## src/rtl/ccd_pkg.sv

```systemverilog
// ccd_pkg: readout mode codes, sequencer states and field widths shared by the CCD sequencer.
package ccd_pkg;

    localparam int unsigned FLUSH_W = 4;
    localparam int unsigned EXP_W   = 24;

    // Codes must match the readout engine's mode decoder.
    localparam logic [1:0] MODE_CLEAN = 2'd0;
    localparam logic [1:0] MODE_1X1   = 2'd1;
    localparam logic [1:0] MODE_2X2   = 2'd2;

    typedef enum logic [2:0] {
        S_IDLE,
        S_FLUSH_REQ,
        S_FLUSH_WAIT,
        S_EXPOSE,
        S_READ_REQ,
        S_READ_WAIT
    } seq_state_e;

    function automatic logic [1:0] read_mode(input logic binning);
        return binning ? MODE_2X2 : MODE_1X1;
    endfunction

endpackage

```

## src/rtl/ccd_exposure_sequencer_ms_timer.sv

```systemverilog
// ccd_ms_timer: millisecond prescaler plus 24-bit exposure down-counter.
module ccd_ms_timer
    import ccd_pkg::*;
#(
    parameter int unsigned TICKS_PER_MS = 50000
) (
    input  logic             clk,
    input  logic             rst,
    input  logic             load,
    input  logic [EXP_W-1:0] value,
    input  logic             abort,
    output logic             expired,
    output logic             tick
);

    localparam int unsigned PW = (TICKS_PER_MS > 1) ? $clog2(TICKS_PER_MS) : 1;

    logic [PW-1:0]    pre_q;
    logic [EXP_W-1:0] cnt_q;

    assign tick    = (cnt_q != '0) && (pre_q == PW'(TICKS_PER_MS - 1));
    // Flags the final millisecond, so the tick that ends it can close the shutter on time.
    assign expired = cnt_q <= EXP_W'(1);

    always_ff @(posedge clk) begin
        if (rst || abort) begin
            pre_q <= '0;
            cnt_q <= '0;
        end else if (load) begin
            pre_q <= '0;
            cnt_q <= value;
        end else if (cnt_q != '0) begin
            pre_q <= tick ? '0 : pre_q + 1'b1;
            cnt_q <= tick ? cnt_q - 1'b1 : cnt_q;
        end
    end

endmodule

```

## src/rtl/ccd_exposure_sequencer.sv

```systemverilog
// ccd_exposure_sequencer: runs flush passes, a timed shutter exposure and one readout pass per host start.
// Define CCD_SEQ_WATCHDOG_EN to add a readout-start watchdog that raises seq_error.
module ccd_exposure_sequencer
    import ccd_pkg::*;
#(
    parameter int unsigned TICKS_PER_MS = 50000,
    parameter int unsigned WD_CYCLES    = 1024
) (
    input  logic               clk,
    input  logic               rst,
    input  logic               cmd_start,
    input  logic               cmd_abort,
    input  logic [FLUSH_W-1:0] cfg_flush_count,
    input  logic [EXP_W-1:0]   cfg_exposure_ms,
    input  logic               cfg_binning,
    output logic               ro_toggle,
    output logic [1:0]         ro_mode,
    input  logic               ro_busy,
    output logic               shutter_open,
    output logic               seq_busy,
    output logic               frame_done,
    output logic               seq_error
);

    if (TICKS_PER_MS < 1 || WD_CYCLES < 1) begin : g_bad_param
        $error("ccd_exposure_sequencer: TICKS_PER_MS and WD_CYCLES must be at least 1");
    end

    seq_state_e         state_q;
    logic [FLUSH_W-1:0] flush_q;
    logic [EXP_W-1:0]   exp_q;
    logic [1:0]         mode_q;
    logic               bin_q, aborted_q, toggle_q, shutter_q, busy_q, done_q;
    logic               in_req, in_hs, start_ok, go_idle, done_w, wd_fire;
    logic               tmr_load, tmr_abort, tmr_expired, tmr_tick;

    assign in_req   = (state_q == S_FLUSH_REQ) || (state_q == S_READ_REQ);
    assign in_hs    = in_req || (state_q == S_FLUSH_WAIT) || (state_q == S_READ_WAIT);
    assign start_ok = (state_q == S_IDLE) && cmd_start && !cmd_abort;
    // An aborted handshake may only leave once the engine has finished its pass.
    assign go_idle  = wd_fire || ((state_q == S_EXPOSE) && cmd_abort)
                   || (in_hs && !ro_busy && (cmd_abort || aborted_q || state_q == S_READ_WAIT));
    assign done_w   = (state_q == S_READ_WAIT) && !ro_busy && !cmd_abort && !aborted_q;

    assign tmr_load  = (start_ok && cfg_flush_count == '0)
                    || ((state_q == S_FLUSH_WAIT) && !ro_busy && !cmd_abort && !aborted_q
                        && flush_q == FLUSH_W'(1));
    assign tmr_abort = (state_q == S_EXPOSE) && cmd_abort;

    ccd_ms_timer #(
        .TICKS_PER_MS(TICKS_PER_MS)
    ) u_timer (
        .clk    (clk),
        .rst    (rst),
        .load   (tmr_load),
        .value  ((state_q == S_IDLE) ? cfg_exposure_ms : exp_q),
        .abort  (tmr_abort),
        .expired(tmr_expired),
        .tick   (tmr_tick)
    );

    always_ff @(posedge clk) begin
        if (rst) begin
            state_q   <= S_IDLE;
            flush_q   <= '0;
            exp_q     <= '0;
            bin_q     <= 1'b0;
            aborted_q <= 1'b0;
            toggle_q  <= 1'b0;
            mode_q    <= MODE_CLEAN;
            shutter_q <= 1'b0;
            busy_q    <= 1'b0;
            done_q    <= 1'b0;
        end else if (go_idle) begin
            state_q   <= S_IDLE;
            flush_q   <= '0;
            aborted_q <= 1'b0;
            toggle_q  <= 1'b0;
            mode_q    <= MODE_CLEAN;
            shutter_q <= 1'b0;
            busy_q    <= 1'b0;
            done_q    <= done_w;
        end else begin
            done_q <= 1'b0;
            case (state_q)
                S_IDLE: if (start_ok) begin
                    flush_q <= cfg_flush_count;
                    exp_q   <= cfg_exposure_ms;
                    bin_q   <= cfg_binning;
                    busy_q  <= 1'b1;
                    if (cfg_flush_count != '0) begin
                        state_q  <= S_FLUSH_REQ;
                        toggle_q <= !ro_busy;
                    end else if (cfg_exposure_ms != '0) begin
                        state_q   <= S_EXPOSE;
                        shutter_q <= 1'b1;
                    end else begin
                        state_q  <= S_READ_REQ;
                        mode_q   <= read_mode(cfg_binning);
                        toggle_q <= !ro_busy;
                    end
                end
                S_FLUSH_REQ, S_READ_REQ: begin
                    if (cmd_abort || aborted_q) begin
                        aborted_q <= 1'b1;
                        toggle_q  <= 1'b0;
                    end else if (toggle_q && ro_busy) begin
                        toggle_q <= 1'b0;
                        state_q  <= (state_q == S_FLUSH_REQ) ? S_FLUSH_WAIT : S_READ_WAIT;
                    end else if (!toggle_q) begin
                        toggle_q <= !ro_busy;
                    end
                end
                S_FLUSH_WAIT: begin
                    if (cmd_abort) begin
                        aborted_q <= 1'b1;
                    end else if (!ro_busy) begin
                        flush_q <= flush_q - 1'b1;
                        if (flush_q != FLUSH_W'(1)) begin
                            state_q  <= S_FLUSH_REQ;
                            toggle_q <= 1'b1;
                        end else if (exp_q != '0) begin
                            state_q   <= S_EXPOSE;
                            shutter_q <= 1'b1;
                        end else begin
                            state_q  <= S_READ_REQ;
                            mode_q   <= read_mode(bin_q);
                            toggle_q <= 1'b1;
                        end
                    end
                end
                S_EXPOSE: if (tmr_tick && tmr_expired) begin
                    state_q   <= S_READ_REQ;
                    shutter_q <= 1'b0;
                    mode_q    <= read_mode(bin_q);
                    toggle_q  <= !ro_busy;
                end
                S_READ_WAIT: if (cmd_abort) aborted_q <= 1'b1;
                default: state_q <= S_IDLE;
            endcase
        end
    end

`ifdef CCD_SEQ_WATCHDOG_EN
    localparam int unsigned WD_W = $clog2(WD_CYCLES + 1);

    logic [WD_W-1:0] wd_q;
    logic            err_q;

    assign wd_fire = in_req && toggle_q && !ro_busy && (wd_q == WD_W'(WD_CYCLES - 1));

    always_ff @(posedge clk) begin
        if (rst) begin
            wd_q  <= '0;
            err_q <= 1'b0;
        end else begin
            wd_q  <= (in_req && toggle_q && !ro_busy && !wd_fire) ? wd_q + 1'b1 : '0;
            err_q <= wd_fire || (err_q && !start_ok);
        end
    end

    assign seq_error = err_q;
`else
    assign wd_fire   = 1'b0;
    assign seq_error = 1'b0;
`endif

    assign ro_toggle    = toggle_q;
    assign ro_mode      = mode_q;
    assign shutter_open = shutter_q;
    assign seq_busy     = busy_q;
    assign frame_done   = done_q;

endmodule

```

## config.mk

```make
export PLATFORM = asap7
export DESIGN_NAME = ccd_exposure_sequencer
export DESIGN_NICKNAME = d
export VERILOG_FILES = /design/src/rtl/ccd_pkg.sv /design/src/rtl/ccd_exposure_sequencer_ms_timer.sv /design/src/rtl/ccd_exposure_sequencer.sv
export SDC_FILE = /design/constraint.sdc
export NUM_CORES = 1
export LEC_CHECK = 0
export BUFFER_PORTS_ARGS = -buffer_cell BUFx4_ASAP7_75t_R
export CORE_MARGIN = 1.5
export CORE_UTILIZATION = 35
export CORNER = TC
export CTS_CLUSTER_DIAMETER = 40
export DETAILED_ROUTE_END_ITERATION = 10
export PLACE_DENSITY = 0.61
export RECOVER_POWER = 50
export SLEW_MARGIN = 20
export SYNTH_ARGS = -nofsm -noshare
export SYNTH_HDL_FRONTEND = slang
export SYNTH_HIERARCHICAL = 1
export SYNTH_MINIMUM_KEEP_SIZE = 0
export SYNTH_SLANG_ARGS = --single-unit
```

## constraint.sdc

```tcl
# times in ps, capacitances in fF
create_clock -name clk -period 480 [get_ports clk]
set_input_delay 24 -clock clk [delete_from_list [all_inputs] [get_ports clk]]
set_output_delay 24 -clock clk [all_outputs]
set_load 1 [all_outputs]
```

==> impl_metrics.ini, run 1 <==
[pwr]
combinationalPowerShare_pct = 53.3
power.switching_mw = 0.330
p_sw_share_pct = 37.5
cellPowerDensity_nw_per_um2 = 11100
p_clk_share_pct = 15.5
power.internal_mw = 0.550
cellLeakagePower_nw = 74.4
finalPower_mw = 0.879
seq_power_share_pct = 31.3
peakVddDrop_uv = 3080

[setup_path]
crit_fanout = 10
cp_cell_sequence = INVx2 > OR4x1 > OR4x2 > OR2x2 > INVx11 > NAND2x1 > OA21x2 > OR3x1 > OR3x1 > OA211x2
critPathArrivalTime_ps = 486
cpMostUsedCell = OR3x1
crit_family = simple AND/OR/NAND/NOR gates
critPathLaunchType = register
crit_slowest_cell = DFFHQNx1
required_ps = 542
setup.worst_path.class = register to register
crit_buf_inv = 2
critPathMaxStageDelay_ps = 84
endpoint_kind = register

[placed_design]
hpwl_mm = 1.09
pre_cts_ws_ps = 62.2
portBuffers = 39
gp_congestion = 0.559

[timing]
max_freq_mhz = 2360
timing.final.crit_period_ps = 424
setup_violations = 0
finalCritPeriodShare_pct = 88.3
tightest_slew_ps = 248
worst_slack_ps = 56.1
relSlewSlack_pct = 22.5
setup_tns_ps = 0
rsz0062_at_grt = false
hold_viol = 0
skew_ps = 5.44
slew_violations = 0

[die]
dieArea_um2 = 298
start_util_pct = 35.6
core_um2 = 200
ios = 41
fp.dieW_um = 17.3
rows = 52
die_y_um = 17.3

[clock_tree]
numCtsBuffers = 9
root_buffer = BUFx4
clock-sinks = 79
postCtsSetupBuffers = 0
insertion_delay_ps = 65
cts_tree = done
htree_levels = 3
clkTransAtPathRegs_ps = 27
clk_path_buf_depth = 2

[yosys]
synth_top_cell_by_area = DFFHQNx1
yosysSeqAreaShare_pct = 32.3
synth_fp_nets = 594
async_flop_share_pct = 0
synthTopCellsByArea = DFFHQNx1, NAND2x1, OA21x2
synthFlopType = DFFHQNx1
synth-seq-cells = 79
ys_types = 50
synthCells = 560
avgSynthCellArea_um2 = 0.127
synth_most_common_cell = DFFHQNx1
synth_top_area_share_pct = 32.3
synthTopCellsByCount = DFFHQNx1, NAND2x1, OA21x2, OA211x2, INVx1
yosysWarnings = 33
syn_area_um2 = 71.3

[drt]
drtIter0Drc = 93
drt_first_pass_iters = 4
viasPerCell = 7.42
antenna_left = 0
vias = 5364
wl_per_cell_um = 2.05
drc = 0
routed_wl_mm = 1.49

[grt]
grt_pass1_vias = 4984
grt_util_all_layers_pct = 6.03
grt-ovfl-total = 0
grt_max_degree = 52
grt_pass1_wl_mm = 2.40

[finish]
num_antenna_cells = 0
fillers = 976
drive_above_1_share_pct = 42.2
layout-area-overhead-vs-synth_pct = 11.4
layout.nets = 648

[hold_path]
hold_path.class = primary input to register

[run]
max_cap_violations = 0

[run_status]
status = complete, no violations
-- stage by stage --
step	std cells	utilization (%)	hold slack [ps]	instance area (um2)
after global routing	723	39.7	2.50	79.4
after floorplan	560	-	35.4	71.3
final	723	39.7	6.73	79.4
after CTS	723	39.8	4.09	79.6
after detailed placement	680	37.9	53.4	75.8
after global placement	680	37.9	53.2	75.8
-- worst min-delay path: stages --
cell and delay [ps]:
BUFx4 25, OA21x2 17, OA21x2 22
-- per-layer routing --
layer  GRT usage (%)  routed length [um]  vias up
M4              1.53                 107       37
M7                 0                   0        -
M3              12.1                 729      271
M5              1.71                  37        0
M2              13.9                 611     2935
M1                 -                   -     2121
M6                 0                   0        0
-- area by class of cell --
class / instances / area [um2] / share of cell area [%]
Clock inverter: 1 / 0.0729 / 0.0918
Clock buffer: 15 / 1.79 / 2.26
Sequential cell: 79 / 23.0 / 29.0
Multi-Input combinational cell: 406 / 42.8 / 53.8
Timing Repair Buffer: 75 / 6.69 / 8.42
Tap cell: 104 / 3.03 / 3.82
Inverter: 42 / 2.00 / 2.51
Tie cell: 1 / 0.0437 / 0.0551
-- logic make-up after synthesis --
kind of cell | after synthesis | synth area share (%)
adder cells (fa/ha/maj) | 1 | 0.184
buffers and inverters | 74 | 7.55
flip-flops | 79 | 32.3
other | 1 | 0.0613
AO/OA/AOI/OAI | 146 | 23.2
AND/OR/NAND/NOR | 242 | 32.9
XOR/XNOR | 17 | 3.87
-- registers in the layout, indices dropped and copies added, names as in the netlist --
register	flops
aborted_q	1
bin_q	1
exp_q	24
flush_q	4
frame_done	1
ro_mode	2
ro_toggle	1
seq_busy	1
shutter_open	1
state_q	3
u_timer/cnt_q	24
u_timer/pre_q	16
-- layout by cell type (no fill, tap or decap), types with 6 or more instances in the layout --
master     n
AND4x1    16
OR2x2     11
OA21x2    53
AOI21x1    6
AND3x1    28
AND2x2    22
BUFx3      6
BUFx2     32
NAND2x1   73
OA211x2   41
OR4x1     20
AND4x2     8
OR3x1     19
INVx1     40
BUFx4     48
AND5x1     8
AO21x1    17
NOR2x1    15
DFFHQNx1  79
OAI21x1    8
XNOR2x2    8
XOR2x2     7
-- what timing repair did --
item                      in CTS  in global routing
hold buffers                  27                  0
resized for setup              0                  0
hold endpoints to repair      26                  0
-- worst paths after layout --
kind,startpoint,end,slack [ps],cells after the start
setup / recovery,u_timer/pre_q[5],shutter_open,56,10
hold / removal,cmd_abort,aborted_q,7,3
setup reg to reg,u_timer/pre_q[5],shutter_open,56,10
hold reg to reg,seq_busy,seq_busy,52,1
-- power by group through the flow --
stage | Sequential, mW | Combinational [mW] | Clock, mW
floorplan | 0.276 | 0.430 | 0
global placement | 0.283 | 0.459 | 0
detailed placement | 0.284 | 0.462 | 0
CTS | 0.275 | 0.467 | 0.138
global route | 0.277 | 0.491 | 0.144
finish | 0.275 | 0.468 | 0.136
Note: power is estimated with default switching activity, not from simulation.
==> run 2, diff against run 1 <==
--- a/config.mk
+++ b/config.mk
@@ -7,3 +7,2 @@
 export LEC_CHECK = 0
-export BUFFER_PORTS_ARGS = -buffer_cell BUFx4_ASAP7_75t_R
 export CORE_MARGIN = 1.5
@@ -13,3 +12,4 @@
 export DETAILED_ROUTE_END_ITERATION = 10
-export PLACE_DENSITY = 0.61
+export DONT_BUFFER_PORTS = 1
+export PLACE_DENSITY = 0.59
 export RECOVER_POWER = 50
==> constraint.sdc (replaced) <==
# times in ps, capacitances in fF
create_clock -name clk -period 480 [get_ports clk]
set_input_delay 48 -clock clk [delete_from_list [all_inputs] [get_ports clk]]
set_output_delay 48 -clock clk [all_outputs]
set_load 1 [all_outputs]
==> run 2 against run 1 <==
Global-route usage hardly changed. Via count fell by 2.3%. Combinational power is 3% lower. Largest power group unchanged.
==> impl_metrics.ini, run 2 (synthesis results as in run 1) <==
[grt]
grt_pass1_vias = 4693
grt_max_degree = 52
grt_pass1_wl_mm = 2.35
grt_util_all_layers_pct = 5.99
grt-ovfl-total = 0

[run]
max_cap_violations = 0

[finish]
layout.nets = 609
layout-area-overhead-vs-synth_pct = 6.61
multi_input_area_um2 = 42.8
fillers = 959
top_regs = exp_q (24), u_timer/cnt_q (24), u_timer/pre_q (16)
final_common_cell = DFFHQNx1
stdcell_area_um2 = 76.0
layout_common_cells = DFFHQNx1, NAND2x1, OA21x2
drive_above_1_share_pct = 38.3
seq_area_um2 = 23.0
num_antenna_cells = 0

[die]
ios = 41
rows = 52
die_y_um = 17.3
core_um2 = 200
dieArea_um2 = 298
fp.dieW_um = 17.3
start_util_pct = 35.6

[timing]
setup_tns_ps = 0
relSlewSlack_pct = 18.8
tightest_slew_ps = 260
setup_violations = 0
skew_ps = 4.72
hold_viol = 0
rsz0062_at_grt = false
timing.final.crit_period_ps = 442
slew_violations = 0
max_freq_mhz = 2260
finalCritPeriodShare_pct = 92.1

[drt]
wl_m4_um = 125
routed_wl_mm = 1.51
viasPerCell = 7.66
antenna_left = 0
wl_m3_um = 721
vias = 5242
wirelength_m2_um = 607
wl_per_cell_um = 2.20
drc = 0
drtIter0Drc = 128
drt_first_pass_iters = 4

[clock_tree]
ctsResizeCount = 0
root_buffer = BUFx4
clock-sinks = 79
htree_levels = 3
clkTransAtPathRegs_ps = 26
insertion_delay_ps = 66
clk_path_buf_depth = 2
cts_tree = done
postCtsSetupBuffers = 0
numCtsBuffers = 9

[pwr]
cellPowerDensity_nw_per_um2 = 11800
cellLeakagePower_nw = 70.2
peakVddDrop_uv = 2570

[setup_path]
endpoint_kind = register
required_ps = 533
cp_cell_sequence = AND4x2 > AND4x2 > AND5x2 > OR2x2 > INVx11 > NAND2x1 > OA21x2 > NOR3x1 > NAND3x1 > OA211x2
crit_slowest_cell = DFFHQNx1
critPathMaxStageDelay_ps = 75
crit_buf_inv = 1
crit_fanout = 12
critPathArrivalTime_ps = 496
cpMostUsedCell = AND4x2
crit_family = simple AND/OR/NAND/NOR gates
critPathLaunchType = register
setup.worst_path.class = register to register

[placed_design]
portBuffers = 0
gp_congestion = 0.581
hpwl_mm = 1.10
placed_area_um2 = 71.6

[run_status]
status = complete, no violations

[hold_path]
hold_path.class = primary input to register
-- run 2: cell count changes in the layout (fill, tap and decap cells not counted) --
cell,delta
BUFx3,-1
BUFx10,-1
BUFx4f,-1
BUFx4,-39
INVx3,+1
BUFx24,+2
-- run 2: tightest hold or removal path, cell delays in order --
cell and delay (ps):
OR5x1 17, BUFx2 17, INVx1 6
-- run 2: power breakdown --
part	switching (mW)	internal, mW
sequential	0.0301	0.245
clock	0.0718	0.0961
combinational	0.229	0.223
-- run 2: path summary, 6_finish.rpt --
path / startpoint / end / slack [ps] / cells past startpoint
setup / recovery: u_timer/cnt_q[0] / ro_mode[0] / 38 / 10
hold / removal: rst / frame_done / 8 / 3
setup reg to reg: u_timer/cnt_q[0] / ro_mode[0] / 38 / 10
hold reg to reg: seq_busy / seq_busy / 53 / 1
-- run 2: what timing repair did --
action	4_1_cts	5_1_grt
endpoints found under the setup margin	0	0
endpoints found under the hold margin	27	0
hold buffers	28	0
-- run 2: final cells by class --
class	count	area share, %
Clock inverter	2	0.192
Tie cell	1	0.0575
Clock buffer	14	2.99
Timing Repair Buffer	36	3.55
Sequential cell	79	30.3
Tap cell	104	3.99
Multi-Input combinational cell	406	56.3
Inverter	42	2.63
-- run 2: metal layers --
| metal | track usage [%] | share of wire (%) | up-vias |
|---|---|---|---|
| M7 | 0 | 0 | - |
| M6 | 0 | 0 | 0 |
| M5 | 2.05 | 3.5 | 0 |
| M4 | 1.52 | 8.3 | 39 |
| M3 | 11.9 | 48 | 292 |
| M2 | 13.6 | 40 | 2867 |
| M1 | - | - | 2044 |
-- run 2: through the flow --
stage / setup slack [ps] / util [%] / power (mW) / std cells / hold WS, ps
finish: 37.7 / 38.0 / 0.895 / 684 / 7.60
global route: 27.7 / 38.0 / 0.925 / 684 / 4.23
CTS: 40.7 / 38.0 / 0.894 / 684 / 4.37
detailed placement: 40.1 / 35.8 / 0.728 / 640 / 53.2
global placement: 44.1 / 35.8 / 0.723 / 640 / 53.5
floorplan: 88.9 / - / 0.706 / 560 / 51.4
==> run 3, diff against run 2 <==
Settings changed: ABC_AREA set to 1.
==> run 3 against run 2 <==
Power rose by 5.5%. Fmax increased by 4.4%. Sequential power is essentially flat. Clock power is 12% lower. Critical path depth is the same. Critical path type unchanged. Largest power group unchanged. Highest routed layer unchanged.
==> impl_metrics.ini, run 3 <==
[finish]
num_antenna_cells = 0
layout.nets = 811
fillers = 1250
layout_common_cells = NOR2x1, NAND2x1, INVx1
final_common_cell = NOR2x1
layout-area-overhead-vs-synth_pct = 4.68
fin_util_pct = 37.1
top_regs = exp_q (24), u_timer/cnt_q (24), u_timer/pre_q (16)
drive_above_1_share_pct = 19.7

[die]
dieArea_um2 = 354
ios = 41
rows = 58
core_um2 = 247
fp.dieW_um = 18.8
die_y_um = 18.8
start_util_pct = 35.5

[pwr]
power.switching_mw = 0.438
combinationalPowerShare_pct = 55.3
peakVddDrop_uv = 5300
cellLeakagePower_nw = 80.8
power.internal_mw = 0.506
p_clk_share_pct = 15.6
cellPowerDensity_nw_per_um2 = 10300
seq_power_share_pct = 29.1
finalPower_mw = 0.944
p_sw_share_pct = 46.4

[setup_path]
required_ps = 535
r2r_slack_ps = 56
critPathArrivalTime_ps = 479
endpoint_kind = register
setup.worst_path.class = register to register
critPathLaunchType = register
crit_fanout = 51

[yosys]
synthCells = 781
synth_most_common_cell = NOR2x1
async_flop_share_pct = 0
synthTopCellsByCount = NOR2x1, NAND2x1, INVx1, DFFHQNx1, AOI21x1
synth-seq-cells = 79
yosysWarnings = 33
avgSynthCellArea_um2 = 0.112
synth_fp_nets = 815
ys_types = 35
synth_top_area_share_pct = 26.3
syn_area_um2 = 87.5
synthFlopType = DFFHQNx1
yosysSeqAreaShare_pct = 26.3
synthTopCellsByArea = DFFHQNx1, NOR2x1, NAND2x1
synth_top_cell_by_area = DFFHQNx1

[timing]
relSlewSlack_pct = 24.4
tightest_slew_ps = 242
finalCritPeriodShare_pct = 88.3
timing.final.crit_period_ps = 424
hold_viol = 0
rsz0062_at_grt = false
worst_slack_ps = 56.4
slew_violations = 0
setup_tns_ps = 0
skew_ps = 6.01
max_freq_mhz = 2360
setup_violations = 0

[placed_design]
gp_congestion = 0.541
pre_cts_ws_ps = 84.3
portBuffers = 0
hpwl_mm = 1.34

[run_status]
status = complete, no violations

[drt]
vias = 5917
viasPerCell = 6.59
drc = 0
antenna_left = 0
routed_wl_mm = 1.74
drtIter0Drc = 98
wl_per_cell_um = 1.93
drt_first_pass_iters = 3

[clock_tree]
clock-sinks = 79
insertion_delay_ps = 67
numCtsBuffers = 9
root_buffer = BUFx4
clk_path_buf_depth = 2
cts_tree = done
htree_levels = 3
clkTransAtPathRegs_ps = 29

[grt]
grt_pass1_vias = 5517
grt_pass1_wl_mm = 2.82
grt_util_all_layers_pct = 6.04
grt_max_degree = 52
grt-ovfl-total = 0

[hold_path]
hold_path.class = primary input to register

[run]
max_cap_violations = 0
run 3: cell types whose count changed after synthesis, moves of 15 or more:
cell,previous run,this run
OA21x2,53,19
OAI21x1,8,31
AO21x1,17,44
INVx1,40,102
AND2x2,22,42
OR4x1,20,1
OA211x2,41,26
NAND3x1,2,17
NAND2x1,73,111
NOR2x1,14,118
AOI21x1,6,51
run 3: worst paths after layout:
check,startpoint,endpoint,depth (start not counted)
min,cfg_flush_count[3],flush_q[3],3
min reg2reg,ro_mode[0],ro_mode[0],3
max,state_q[1],flush_q[2],10
max reg2reg,state_q[1],flush_q[2],10
run 3: power by group through the flow:
stage / logic, mW / clock network [mW] / registers [mW]
4_1_cts: 0.526 / 0.149 / 0.276
6_report: 0.522 / 0.147 / 0.275
3_3_place_gp: 0.524 / 0 / 0.285
5_1_grt: 0.551 / 0.155 / 0.277
3_5_place_dp: 0.523 / 0 / 0.285
2_1_floorplan: 0.484 / 0 / 0.282
run 3: cells by family after synthesis:
kind of cell	Yosys count	share of synthesized area, %
buf+inv	135	7.98
other cells	1	0.0500
compound gates	178	22.2
flops	79	26.3
simple gates	372	40.5
xor+xnor	16	2.93
run 3: per-stage QoR:
step	std cells	area, um2	hold slack [ps]
after floorplan	781	87.5	56.4
after global routing	898	91.6	2.08
final	898	91.6	5.53
after CTS	898	91.8	3.25
after global placement	879	89.6	58.3
after detailed placement	879	89.6	58.4
run 3: repair_timing:
item                                    4_1_cts  5_1_grt
hold buffers                                  3        0
endpoints found under the setup margin        0        0
setup buffers                                 0        0
gates resized for setup                       0        0
hold endpoints to repair                      2        0
run 3: critical path, stage by stage (launching register included):
cell,delay (ps)
DFFHQNx1,73
INVx1,51
NOR2x2,23
BUFx2,84
AOI22x1,62
INVx2,21
NOR2x2,21
OA21x2,30
OAI21x1,11
BUFx2,21
AOI21x1,10
run 3: layout make-up:
class                           instances  area [um2]  area share, %
Multi-Input combinational cell        566        57.4           62.7
Sequential cell                        79        23.0           25.1
Inverter                              109        4.87           5.31
Tap cell                              116        3.38           3.69
Clock buffer                           11        1.56           1.70
Timing Repair Buffer                   11       0.889          0.971
Clock inverter                          5       0.437          0.477
Tie cell                                1      0.0437         0.0477
run 3: layer usage:
layer / routed length [um] / global-route usage, % / vias to the layer above
M7: 0 / 0 / -
M6: 0 / 0 / 0
M5: 46 / 1.47 / 0
M4: 95 / 1.56 / 37
M3: 812 / 11.5 / 173
M2: 781 / 14.8 / 3203
M1: - / - / 2504
